## config.mk

```make
export PLATFORM = ihp-sg13g2
export DESIGN_NAME = opcode_sequencer
export DESIGN_NICKNAME = d
export VERILOG_FILES = /design/src/rtl/opcode_sequencer_pkg.sv /design/src/rtl/opcode_sequencer_program_store.sv /design/src/rtl/opcode_sequencer.sv
export SDC_FILE = /design/constraint.sdc
export NUM_CORES = 1
export LEC_CHECK = 0
export ABC_AREA = 1
export BUFFER_PORTS_ARGS = -buffer_cell sg13g2_buf_2
export CAP_MARGIN = 20
export CORE_MARGIN = 22
export CORE_UTILIZATION = 60
export DETAILED_ROUTE_END_ITERATION = 16
export PLACE_DENSITY_LB_ADDON = 0.15
export REMOVE_ABC_BUFFERS = 1
export SLEW_MARGIN = 10
export SYNTH_ARGS = -nofsm -noshare
export SYNTH_HDL_FRONTEND = slang
export SYNTH_SLANG_ARGS = --single-unit
```

## constraint.sdc

```tcl
create_clock -name Clock -period 1.65 [get_ports Clock]
set_input_delay 0.495 -clock Clock [delete_from_list [all_inputs] [get_ports Clock]]
set_output_delay 0.495 -clock Clock [all_outputs]
set_load 0.005 [all_outputs]
```

## src/rtl/opcode_sequencer_pkg.sv

```systemverilog
// opcode_sequencer_pkg: shared types and constants for the opcode sequencer and its program store.
package opcode_sequencer_pkg;
  localparam int OP_W = 20;
  localparam logic [OP_W-1:0] NOP = '0;
  localparam int OP_HI = 19;
  localparam int OP_LO = 16;
  localparam int A_HI = 15;
  localparam int A_LO = 8;
  localparam int B_HI = 7;
  localparam int B_LO = 0;
  typedef enum logic [2:0] {IDLE, FETCH, ISSUE, RELEASE, FINISH} seqState_t;
endpackage

```

## src/rtl/opcode_sequencer_program_store.sv

```systemverilog
// opcode_sequencer_program_store: DEPTH x OP_W program memory, one sync write port and one registered read port.
module opcode_sequencer_program_store
  import opcode_sequencer_pkg::*;
#(
  parameter int DEPTH = 16,
  parameter int ADDR_W = 4
) (
  input  logic              Clock,
  input  logic              WrEn,
  input  logic [ADDR_W-1:0] WrAddr,
  input  logic [OP_W-1:0]   WrData,
  input  logic [ADDR_W-1:0] RdAddr,
  output logic [OP_W-1:0]   RdData
);
  logic [OP_W-1:0] mem [DEPTH];
  always_ff @(posedge Clock) begin
    if (WrEn) mem[WrAddr] <= WrData;
    RdData <= mem[RdAddr];
  end
endmodule

```

## src/rtl/opcode_sequencer.sv

```systemverilog
// opcode_sequencer: issues a loaded opcode program over the OpCode/Done handshake with a per-edge watchdog.
module opcode_sequencer
  import opcode_sequencer_pkg::*;
#(
  parameter int DEPTH = 16,
  parameter int ADDR_W = 4,
  parameter int TIMEOUT = 255
) (
  input  logic              Clock,
  input  logic              Reset,
  input  logic              LoadEn,
  input  logic [ADDR_W-1:0] LoadAddr,
  input  logic [OP_W-1:0]   LoadData,
  input  logic [ADDR_W:0]   Length,
  input  logic              Start,
  input  logic              Abort,
  output logic [OP_W-1:0]   OpCode,
  input  logic              Done,
  output logic [ADDR_W-1:0] Pc,
  output logic              Busy,
  output logic              Finished,
  output logic              Error
);
  localparam int WD_W = $clog2(TIMEOUT + 1);
  localparam logic [WD_W-1:0] WD_LAST = WD_W'(TIMEOUT - 1);
  localparam logic [ADDR_W:0] DEPTH_L = (ADDR_W + 1)'(DEPTH);
  seqState_t state, stateNext;
  logic [OP_W-1:0] rdData, opNext;
  logic [ADDR_W-1:0] pcNext;
  logic [ADDR_W:0] len, lenNext;
  logic [WD_W-1:0] watchdog, wdNext;
  logic readReady, readyNext, errNext, lastWord, timeoutHit;
  opcode_sequencer_program_store #(.DEPTH(DEPTH), .ADDR_W(ADDR_W)) store (
    .Clock(Clock),
    .WrEn(LoadEn && !Busy),
    .WrAddr(LoadAddr),
    .WrData(LoadData),
    .RdAddr(Pc),
    .RdData(rdData)
  );
  assign Busy = state != IDLE;
  assign Finished = state == FINISH;
  assign lastWord = {1'b0, Pc} == len - 1'b1;
  assign timeoutHit = watchdog == WD_LAST;
  // FETCH spends one cycle for the registered read of mem[Pc], then acts on the word.
  always_comb begin
    stateNext = state;
    opNext = OpCode;
    pcNext = Pc;
    lenNext = len;
    wdNext = watchdog;
    errNext = Error;
    readyNext = 1'b0;
    if (Abort) begin
      stateNext = IDLE;
      opNext = NOP;
    end else begin
      case (state)
        IDLE: if (Start) begin
          if (Length != '0) begin
            lenNext = (Length > DEPTH_L) ? DEPTH_L : Length;
            pcNext = '0;
            errNext = 1'b0;
            stateNext = FETCH;
          end else stateNext = FINISH;
        end
        FETCH: if (!readReady) readyNext = 1'b1;
        else if (rdData != NOP) begin
          opNext = rdData;
          wdNext = '0;
          stateNext = ISSUE;
        end else if (lastWord) stateNext = FINISH;
        else pcNext = Pc + 1'b1;
        ISSUE: if (Done) begin
          opNext = NOP;
          wdNext = '0;
          stateNext = RELEASE;
        end else if (timeoutHit) begin
          errNext = 1'b1;
          opNext = NOP;
          stateNext = IDLE;
        end else wdNext = watchdog + 1'b1;
        RELEASE: if (!Done) begin
          stateNext = lastWord ? FINISH : FETCH;
          pcNext = lastWord ? Pc : Pc + 1'b1;
        end else if (timeoutHit) begin
          errNext = 1'b1;
          stateNext = IDLE;
        end else wdNext = watchdog + 1'b1;
        FINISH: stateNext = IDLE;
        default: stateNext = IDLE;
      endcase
    end
  end
  always_ff @(posedge Clock or posedge Reset) begin
    if (Reset) begin
      state <= IDLE;
      OpCode <= NOP;
      Pc <= '0;
      len <= '0;
      watchdog <= '0;
      Error <= 1'b0;
      readReady <= 1'b0;
    end else begin
      state <= stateNext;
      OpCode <= opNext;
      Pc <= pcNext;
      len <= lenNext;
      watchdog <= wdNext;
      Error <= errNext;
      readReady <= readyNext;
    end
  end
endmodule
```

==> results_dict.tcl, run 1 <==
set metrics [dict create \
    fmax_mhz 648 \
    metal4_length_um 3400 \
    wl_per_cell_um 26.2 \
    max_slew_violation_total_from_the_final_report 0 \
    maxCapViolCount 0 \
    cts_sinks 382 \
    yosys_register_bits 382 \
    worstSkewPairLatency_ps 330 \
    area.growth.synth_to_final_pct 20.2 \
    cts_max_path_buffers 3 \
    max_slew_margin_pct 88.8 \
    die_area_um2 75800 \
    power.share.sequential_pct 59.6 \
    drv_fanout 0 \
    clkTransAtPathRegs_ps 30 \
    finalSetupViolCount 0 \
    layout_commonest_cell "sg13g2_o21ai_1" \
    pwr-share-comb_pct 18.2 \
    tritoncts_clock_tree "built" \
    run_status "complete, no violations" \
    top_level_ports 62 \
    yosys_warnings 1 \
    via_count 15273 \
    grt_pass1_vias 14975 \
    drive_above_1_share_pct 10.1 \
    first_iter_violations 915 \
    synthesis.instances 1967 \
    post-route-cell-area_um2 38600 \
    number_of_antenna_violations_at_the_first_check_in_global_routing 0 \
    nets 2596 \
    metal3_wirelength_um 28300 \
    rsz0062_at_grt "false" \
    grt_first_pass_wirelength_um 103000 \
    detailed_place_hpwl_um 50600 \
    final_worst_setup_slack_ps 107 \
    synthDistinctLibCells 30 \
    place_inst 2502 \
    p_clk_share_pct 22.2 \
    drt_wl_total_um 67000 \
    mostFrequentLayoutCells "sg13g2_o21ai_1 (442), sg13g2_dfrbpq_1 (382), sg13g2_nand2_1 (377)" \
    setup.worst_path.start "Pc[0]" \
    pin_count_of_the_biggest_net_entering_global_routing 9 \
    routed_via_density 5.96 \
    cts_hold_repair.buffers 0 \
    final.setup.tns_ps 0 \
    tightest_slew_ps 282 \
    post-route-min-period_ps 1540 \
    endpoint_kind "flop" \
    finalWeightedCongestion 0.503 \
    report.final.hold_viol_count 0 \
    cts_root_buf "sg13g2_buf_8" \
    floorplan.initialDensity_pct 60.3 \
    fin_hold_ws_ps 286 \
    final_antenna_net_count 0 \
    placeable_area_um2 53200 \
    remaining_drc_errors 0 \
    cts-buffers-inserted 57 \
    postSynthAreaPerCell_um2 16.3 \
    hp-class "reg2reg" \
    dp_slack_ps 91.9 \
    worstHoldStart "store.mem[5][10]" \
    postPlaceCellArea_um2 36200 \
    std_cell_rows 61 \
    leakage_nw 1140 \
    track_usage_pct 11.4 \
    setup.worst_path.class "reg2reg" \
    clock_tree.htree_level_count 3 \
    die_width_um 275 \
    switchingPower_w 0.00760 \
    drt-pass1-iter-count 5 \
    switching_share_pct 23.4 \
    place.port_buffers 61 \
    path_max_fanout 8 \
    yosysSeqAreaShare_pct 58.3 \
    worst_ir_drop_vdd_mv 17.7 \
    num_tap_cells 0 \
    post_synth_instance_area_um2 32100 \
    power-per-cell-area_nw_per_um2 844 \
    multi_input_comb_area_um2 11300 \
    cellInternalPower_w 0.0249 \
    final-instance-count-excl-fill 2561 \
    kind_of_start_point_of_the_critical_path "flop" \
    detail_route.wirelength.metal2_um 35200 \
    post-route-period-util_pct 93.5 \
    sequential_cell_area_um2 18700 \
    crit-reg2reg-launch "Pc[0]" \
    crit_required_ps 1840 \
    global_route.overflow_total 0 \
    fin_skew_ps 10.1 \
    fillCellCount 2500 \
    arrival_ps 1740 \
    die_height_um 275 \
]
==> flip-flops by register name (all words and copies together) (netlist names) <==
name / count
Error: 1
OpCode: 20
Pc: 4
len: 5
readReady: 1
state: 3
store.RdData: 20
store.mem: 320
watchdog: 8
==> path summary, 6_finish.rpt <==
check,to,slack (ps),depth (start not counted)
max,store.RdData[11],110,10
min,store.mem[5][10],290,2
max reg2reg,store.RdData[11],110,10
min reg2reg,store.mem[5][10],290,2
max in group asynchronous,OpCode[18],790,4
min in group asynchronous,OpCode[1],540,2
==> power by group through the flow <==
stage	sequential, W	combinational [W]	clock (W)
floorplan	0.0190	0.00381	0
finish	0.0194	0.00593	0.00722
global route	0.0197	0.00664	0.00754
global placement	0.0194	0.00552	0
CTS	0.0194	0.00584	0.00724
detailed placement	0.0195	0.00576	0
==> kinds of logic after synthesis <==
kind of cell / Yosys count / share of synthesized area, %
other: 1 / 0.0226
xor gates and xnor gates: 5 / 0.226
DFF: 382 / 58.3
buffers and inverters: 242 / 6.44
and+or+nand+nor: 856 / 21.4
AOI/OAI and AO/OA: 481 / 13.7
==> stage by stage <==
step	power, W	utilization, %
after floorplan	0.0228	-
after global placement	0.0249	67.9
after detailed placement	0.0252	67.9
after CTS	0.0325	72.4
after global routing	0.0339	72.4
final	0.0326	72.5
==> cell usage after synthesis <==
cell type | number | area, µm²
sg13g2_nor3_1 | 46 | 417
sg13g2_buf_2 | 34 | 308
sg13g2_buf_4 | 55 | 798
sg13g2_nor3_2 | 5 | 81.6
sg13g2_a21oi_1 | 32 | 290
sg13g2_nand3b_1 | 1 | 12.7
sg13g2_nor2b_1 | 7 | 63.5
sg13g2_xnor2_1 | 2 | 29.0
sg13g2_nand2_2 | 19 | 207
sg13g2_and2_1 | 4 | 36.3
sg13g2_and3_1 | 3 | 38.1
sg13g2_a221oi_1 | 2 | 29.0
sg13g2_buf_1 | 56 | 406
sg13g2_nor2b_2 | 2 | 25.4
sg13g2_nor2_1 | 250 | 1810
sg13g2_o21ai_1 | 442 | 4010
sg13g2_inv_4 | 1 | 10.9
sg13g2_inv_1 | 93 | 506
sg13g2_inv_2 | 2 | 14.5
sg13g2_xor2_1 | 3 | 43.5
sg13g2_dfrbpq_1 | 382 | 18700
sg13g2_nand3_1 | 47 | 426
sg13g2_tiehi | 1 | 7.26
sg13g2_nand2_1 | 377 | 2740
sg13g2_nor2_2 | 4 | 43.5
sg13g2_a22oi_1 | 5 | 54.2
sg13g2_nand2b_2 | 1 | 14.5
sg13g2_buf_8 | 1 | 23.6
sg13g2_nand2b_1 | 23 | 209
sg13g2_nor4_1 | 67 | 729
==> layout make-up <==
cell class | count | share of cell area, %
Antenna cell | 1 | 0.0141
Tie cell | 340 | 6.40
Sequential cell | 382 | 48.5
Timing Repair Buffer | 342 | 8.15
Clock inverter | 1 | 0.0188
Inverter | 96 | 1.38
Clock buffer | 57 | 6.20
Multi-Input combinational cell | 1342 | 29.3
==> critical path: stages, from the launching register on <==
cell and delay (ps):
sg13g2_dfrbpq_1 240, sg13g2_inv_1 150, sg13g2_nor2_2 70, sg13g2_inv_2 80, sg13g2_buf_4 150, sg13g2_buf_2 160, sg13g2_buf_1 140, sg13g2_nor2_1 60
sg13g2_nor4_1 190, sg13g2_nor3_1 90, sg13g2_nor2_1 80
==> metal layers <==
metal   share of wire [%]  vias up  track usage, %
Metal1                  -     7675               -
Metal2                 53     7096            29.4
Metal3                 42      490            17.4
Metal4                5.1       12           0.329
Metal5               0.11        -               0
==> what timing repair did <==
item,in CTS,in global routing
setup endpoints to repair,0,4
setup buffers,0,0
gates resized for setup,0,4
Power figures use the tool's default switching activity.
==> inputs of run 2 (changes only) <==
--- a/config.mk
+++ b/config.mk
@@ -8,8 +8,10 @@
 export ABC_AREA = 1
 export BUFFER_PORTS_ARGS = -buffer_cell sg13g2_buf_2
 export CAP_MARGIN = 20
+export CELL_PAD_IN_SITES_DETAIL_PLACEMENT = 0
+export CELL_PAD_IN_SITES_GLOBAL_PLACEMENT = 1
 export CORE_MARGIN = 22
-export CORE_UTILIZATION = 60
+export CORE_UTILIZATION = 49
 export DETAILED_ROUTE_END_ITERATION = 16
 export PLACE_DENSITY_LB_ADDON = 0.15
 export REMOVE_ABC_BUFFERS = 1
==> run 2 against run 1 <==
Effect of this change: combinational power about the same; via count decreased by 3.4%; sequential cell count unchanged; count of clock-buffer cells in the layout unchanged; worst setup slack improved by 51 ps; sequential power about the same; critical path type is now reg2out; largest cell class unchanged.
==> results_dict.tcl, run 2 (same netlist as run 1, synthesis figures left out) <==
set metrics [dict create \
    largest_register_ff_count 320 \
    post_cts.resized_instances 0 \
    remaining_drc_errors 0 \
    cts_sinks 382 \
    area.growth.synth_to_final_pct 20.3 \
    top_level_ports 62 \
    path_max_fanout 6 \
    detailed_place_hpwl_um 53200 \
    leakage_nw 1840 \
    setup.worst_path.start "state[0]" \
    path_cells "nor3_2 -> buf_1 -> inv_1 -> buf_2" \
    cell_count_of_the_worst_reg_to_reg_path 8 \
    cp_top_family "buffers and inverters" \
    worst_ir_drop_vdd_mv 19.7 \
    tritoncts_clock_tree "built" \
    report.final.hold_viol_count 0 \
    fin_skew_ps 8.85 \
    metal4_length_um 1530 \
    registers.top_by_ff_count "store.mem" \
    critical_path.n_buffers_inverters 3 \
    max_slew_violation_total_from_the_final_report 0 \
    fmax_mhz 670 \
    cts-buffers-inserted 57 \
    p_clk_share_pct 22.1 \
    nets 2598 \
    finalSetupViolCount 0 \
    switching_share_pct 23.2 \
    final_worst_setup_slack_ps 157 \
    layout_commonest_cell "sg13g2_o21ai_1" \
    place.port_buffers 61 \
    finalWeightedCongestion 0.475 \
    fillCellCount 3491 \
    clkTransAtPathRegs_ps 30 \
    pwr-share-comb_pct 18.3 \
    largestRegisters "store.mem (320), OpCode (20), store.RdData (20)" \
    kind_of_start_point_of_the_critical_path "flop" \
    place_inst 2504 \
    grt_pass1_vias 14990 \
    dp_slack_ps 27.7 \
    number_of_antenna_violations_at_the_first_check_in_global_routing 0 \
    die_height_um 300 \
    routed_via_density 5.76 \
    arrival_ps 1000 \
    first_iter_violations 749 \
    track_usage_pct 9.98 \
    worstHoldStart "Error" \
    final_core_utilization_pct 59.6 \
    mostFrequentLayoutCells "sg13g2_o21ai_1 (442), sg13g2_dfrbpq_1 (380), sg13g2_nand2_1 (376)" \
    placeable_area_um2 64800 \
    final_antenna_net_count 0 \
    run_status "complete, no violations" \
    drt_wl_total_um 68900 \
    post-route-cell-area_um2 38600 \
    cts_hold_repair.buffers 0 \
    critical_path_cell_with_the_highest_stage_delay "sg13g2_dfrbpq_1" \
    switchingPower_w 0.00754 \
    global_route.overflow_total 0 \
    tightest_slew_ps 309 \
    via_count 14752 \
    total_power_consumption_of_the_routed_design_w 0.0326 \
    max_slew_margin_pct 87.7 \
    critical-path-max-stage-delay_ps 230 \
    rsz0062_at_grt "false" \
    crit_required_ps 1150 \
    worstSkewPairLatency_ps 330 \
    antenna_cells_inserted 0 \
    wl_per_cell_um 26.9 \
    crit-reg2reg-launch "store.RdData[18]" \
    cts_root_buf "sg13g2_buf_8" \
    setup.worst_path.class "reg2out" \
    post_cts.repair.setup_buffers 0 \
    endpoint_kind "output pin" \
    pin_count_of_the_biggest_net_entering_global_routing 9 \
    rrSetupSlack_ps 160 \
    die_width_um 300 \
    post-route-min-period_ps 1490 \
    postPlaceCellArea_um2 36200 \
    drv_fanout 0 \
    clock_tree.htree_level_count 3 \
    metal3_wirelength_um 30900 \
    grt_first_pass_wirelength_um 105000 \
    drive_above_1_share_pct 9.80 \
    cellInternalPower_w 0.0250 \
    floorplan.initialDensity_pct 49.5 \
    num_tap_cells 0 \
    detail_route.wirelength.metal2_um 36400 \
    die_area_um2 90000 \
    power-per-cell-area_nw_per_um2 844 \
    drt-pass1-iter-count 5 \
    hp-class "reg2reg" \
    power.share.sequential_pct 59.6 \
    final-instance-count-excl-fill 2562 \
    hold_path_cells 2 \
    cp.depth 4 \
    cts_max_path_buffers 3 \
    post-route-period-util_pct 90.5 \
    std_cell_rows 67 \
    maxCapViolCount 0 \
]
[run 2: cell types whose count changed in the layout (fill, tap and decap cells not counted), sizes merged]
cell	change
buf	+2
antennanp	-1
[run 2: worst min-delay path: cells and delay by family, from the launching register on]
kind	cells	cell delay [ps]
AOI/OAI and AO/OA	1	50
and+or+nand+nor	1	30
DFF	1	170
[run 2: layout make-up]
| type | count | area [µm²] | area share, % |
|---|---|---|---|
| Clock buffer | 57 | 2390 | 6.19 |
| Clock inverter | 1 | 7.26 | 0.0188 |
| Inverter | 96 | 532 | 1.38 |
| Multi-Input combinational cell | 1342 | 11300 | 29.4 |
| Sequential cell | 382 | 18700 | 48.5 |
| Tie cell | 340 | 2470 | 6.39 |
| Timing Repair Buffer | 344 | 3160 | 8.18 |
[run 2: per-stage QoR]
| step | hold WS [ps] | TNS [ps] |
|---|---|---|
| 6_report | 284 | 0 |
| 5_1_grt | 298 | 0 |
| 4_1_cts | 290 | 0 |
| 3_5_place_dp | 281 | 0 |
| 3_3_place_gp | 276 | 0 |
| 2_1_floorplan | 261 | -7300 |
[run 2: worst paths after layout]
| path | endpoint |
|---|---|
| worst max-delay path | Busy |
| max in group asynchronous | Pc[3] |
| min in group asynchronous | OpCode[17] |
| worst max register to register | OpCode[18] |
| worst min-delay path | Error |
| worst min register to register | Error |
[run 2: per-layer routing]
metal	global-route usage, %	vias up	part of all wire (%)
Metal1	-	7687	-
Metal2	24.2	6814	53
Metal3	16.5	247	45
Metal4	0.0383	4	2.2
Metal5	0	-	0.057
[run 2: power groups by stage]
stage               Sequential, W  Combinational, W  Clock [W]
floorplan                  0.0190           0.00381          0
global placement           0.0194           0.00573          0
CTS                        0.0194           0.00594    0.00728
global route               0.0197           0.00674    0.00758
detailed placement         0.0195           0.00589          0
finish                     0.0194           0.00595    0.00721
==> inputs of run 3 (changes only) <==
--- a/config.mk
+++ b/config.mk
@@ -14,7 +14,6 @@
 export CORE_UTILIZATION = 49
 export DETAILED_ROUTE_END_ITERATION = 16
 export PLACE_DENSITY_LB_ADDON = 0.15
-export REMOVE_ABC_BUFFERS = 1
 export SLEW_MARGIN = 10
 export SYNTH_ARGS = -nofsm -noshare
 export SYNTH_HDL_FRONTEND = slang
==> run 3 against run 2 <==
Effect of this change: first-iteration DRC count decreased by 6.5%; sequential share of layout area grew 0.091 points; combinational power down 2%; worst setup slack lost 15 ps; largest cell class unchanged.
==> results_dict.tcl, run 3 (same netlist as run 1, synthesis figures left out) <==
set metrics [dict create \
    post-route-min-period_ps 1510 \
    arrival_ps 1710 \
    cts-buffers-inserted 57 \
    std_cell_rows 67 \
    path_max_fanout 8 \
    final_antenna_net_count 0 \
    wl_per_cell_um 26.6 \
    worst_ir_drop_vdd_mv 27.2 \
    fin_skew_ps 9.09 \
    layout_commonest_cell "sg13g2_o21ai_1" \
    crit_top_cell "sg13g2_nand2_2" \
    detailed_place_hpwl_um 51400 \
    area.growth.synth_to_final_pct 20.0 \
    nets 2582 \
    fillCellCount 3476 \
    track_usage_pct 9.78 \
    endpoint_kind "flop" \
    critical_path_cell_with_the_highest_stage_delay "sg13g2_dfrbpq_1" \
    post-route-period-util_pct 91.4 \
    setup.worst_path.class "reg2reg" \
    largestRegisters "store.mem (320), OpCode (20), store.RdData (20)" \
    cts_max_path_buffers 3 \
    die_area_um2 90000 \
    die_width_um 300 \
    largest_register_ff_count 320 \
    cts_sinks 382 \
    postPlaceCellArea_um2 36100 \
    rsz0062_at_grt "false" \
    post-route-cell-area_um2 38500 \
    total_power_consumption_of_the_routed_design_w 0.0324 \
    max_slew_violation_total_from_the_final_report 0 \
    mostFrequentLayoutCells "sg13g2_o21ai_1 (442), sg13g2_dfrbpq_1 (380), sg13g2_nand2_1 (375)" \
    leakage_nw 1840 \
    antenna_cells_inserted 0 \
    number_of_antenna_violations_at_the_first_check_in_global_routing 1 \
    finalWeightedCongestion 0.477 \
    cts_root_buf "sg13g2_buf_8" \
    path_cells "nor3_2 -> nand2_2 -> nor2b_2 -> and2_1 -> nand2_2 -> buf_4 -> buf_1 -> o21ai_1" \
    tightest_slew_ps 306 \
    cts_hold_repair.buffers 0 \
    floorplan.initialDensity_pct 49.5 \
    drt_wl_total_um 67700 \
    pin_count_of_the_biggest_net_entering_global_routing 9 \
    placeable_area_um2 64800 \
    num_tap_cells 0 \
    crit_required_ps 1850 \
    remaining_drc_errors 0 \
    die_height_um 300 \
    drt-pass1-iter-count 5 \
    clock_tree.htree_level_count 3 \
    run_status "complete, no violations" \
    grt_pass1_vias 14761 \
    drv_fanout 0 \
    critical-path-max-stage-delay_ps 230 \
    max_slew_margin_pct 87.8 \
    routed_via_density 5.74 \
    power-per-cell-area_nw_per_um2 841 \
    maxCapViolCount 0 \
    tritoncts_clock_tree "built" \
    hp-class "reg2reg" \
    clkTransAtPathRegs_ps 30 \
    kind_of_start_point_of_the_critical_path "flop" \
    top_level_ports 62 \
    place.port_buffers 61 \
    worstSkewPairLatency_ps 340 \
    registers.top_by_ff_count "store.mem" \
    grt_first_pass_wirelength_um 103000 \
    drive_above_1_share_pct 10.4 \
    finalSetupViolCount 0 \
    global_route.overflow_total 0 \
    report.final.hold_viol_count 0 \
    first_iter_violations 700 \
    via_count 14622 \
    fmax_mhz 663 \
]
[run 3: cell count changes in the layout (fill, tap and decap cells not counted), sizes merged]
cell,change
buf,-16
[run 3: layout make-up]
class / instances / area, µm² / area share, %
timing repair buffer: 328 / 3090 / 8.02
inverter: 96 / 532 / 1.38
clock buffer: 57 / 2390 / 6.20
sequential: 382 / 18700 / 48.6
clock inverter: 1 / 7.26 / 0.0188
multi-input combinational: 1342 / 11300 / 29.4
tie: 340 / 2470 / 6.40
[run 3: what timing repair did]
action | in CTS | in global routing
setup buffers | 0 | 4
gates resized for setup | 1 | 5
setup endpoints to repair | 1 | 34
pin swaps | 0 | 2
cloned | 0 | 0
[run 3: where the power goes]
part,total [W],internal [W],switching [W]
clock,0.00723,0.00461,0.00262
combinational,0.00583,0.00238,0.00344
sequential,0.0194,0.0180,0.00140
[run 3: per-stage QoR]
stage               setup slack [ps]  instances  setup TNS, ps  hold slack, ps  utilization [%]
floorplan                        215       2306              0             261                -
global placement                27.2       2484              0             275             55.7
detailed placement             -3.18       2484          -3.18             279             55.7
CTS                             34.7       2542              0             287             59.4
global route                    4.62       2546              0             289             59.5
finish                           142       2546              0             287             59.5
[run 3: path summary, 6_finish.rpt]
check	startpoint	end	slack [ps]	depth (start not counted)
min in group asynchronous	Reset	OpCode[9]	510	2
max in group asynchronous	Reset	OpCode[4]	850	4
min	store.mem[4][10]	store.mem[4][10]	290	2
min reg2reg	store.mem[4][10]	store.mem[4][10]	290	2
max reg2reg	state[0]	store.mem[13][19]	140	8
max	state[0]	store.mem[13][19]	140	8
[run 3: layer usage]
layer	vias up	part of all wire, %	wire length [µm]	global-route usage [%]
Metal1	7637	-	-	-
Metal5	-	0.063	43	0
Metal2	6711	52	35500	23.9
Metal4	2	3.0	2060	0.0623
Metal3	272	45	30200	16.0
[run 3: critical path, delay by kind of cell (launching register included)]
family | cells | cell delay (ps)
and+or+nand+nor | 5 | 720
buffers and inverters | 2 | 290
DFF | 1 | 230
AOI/OAI and AO/OA | 1 | 120
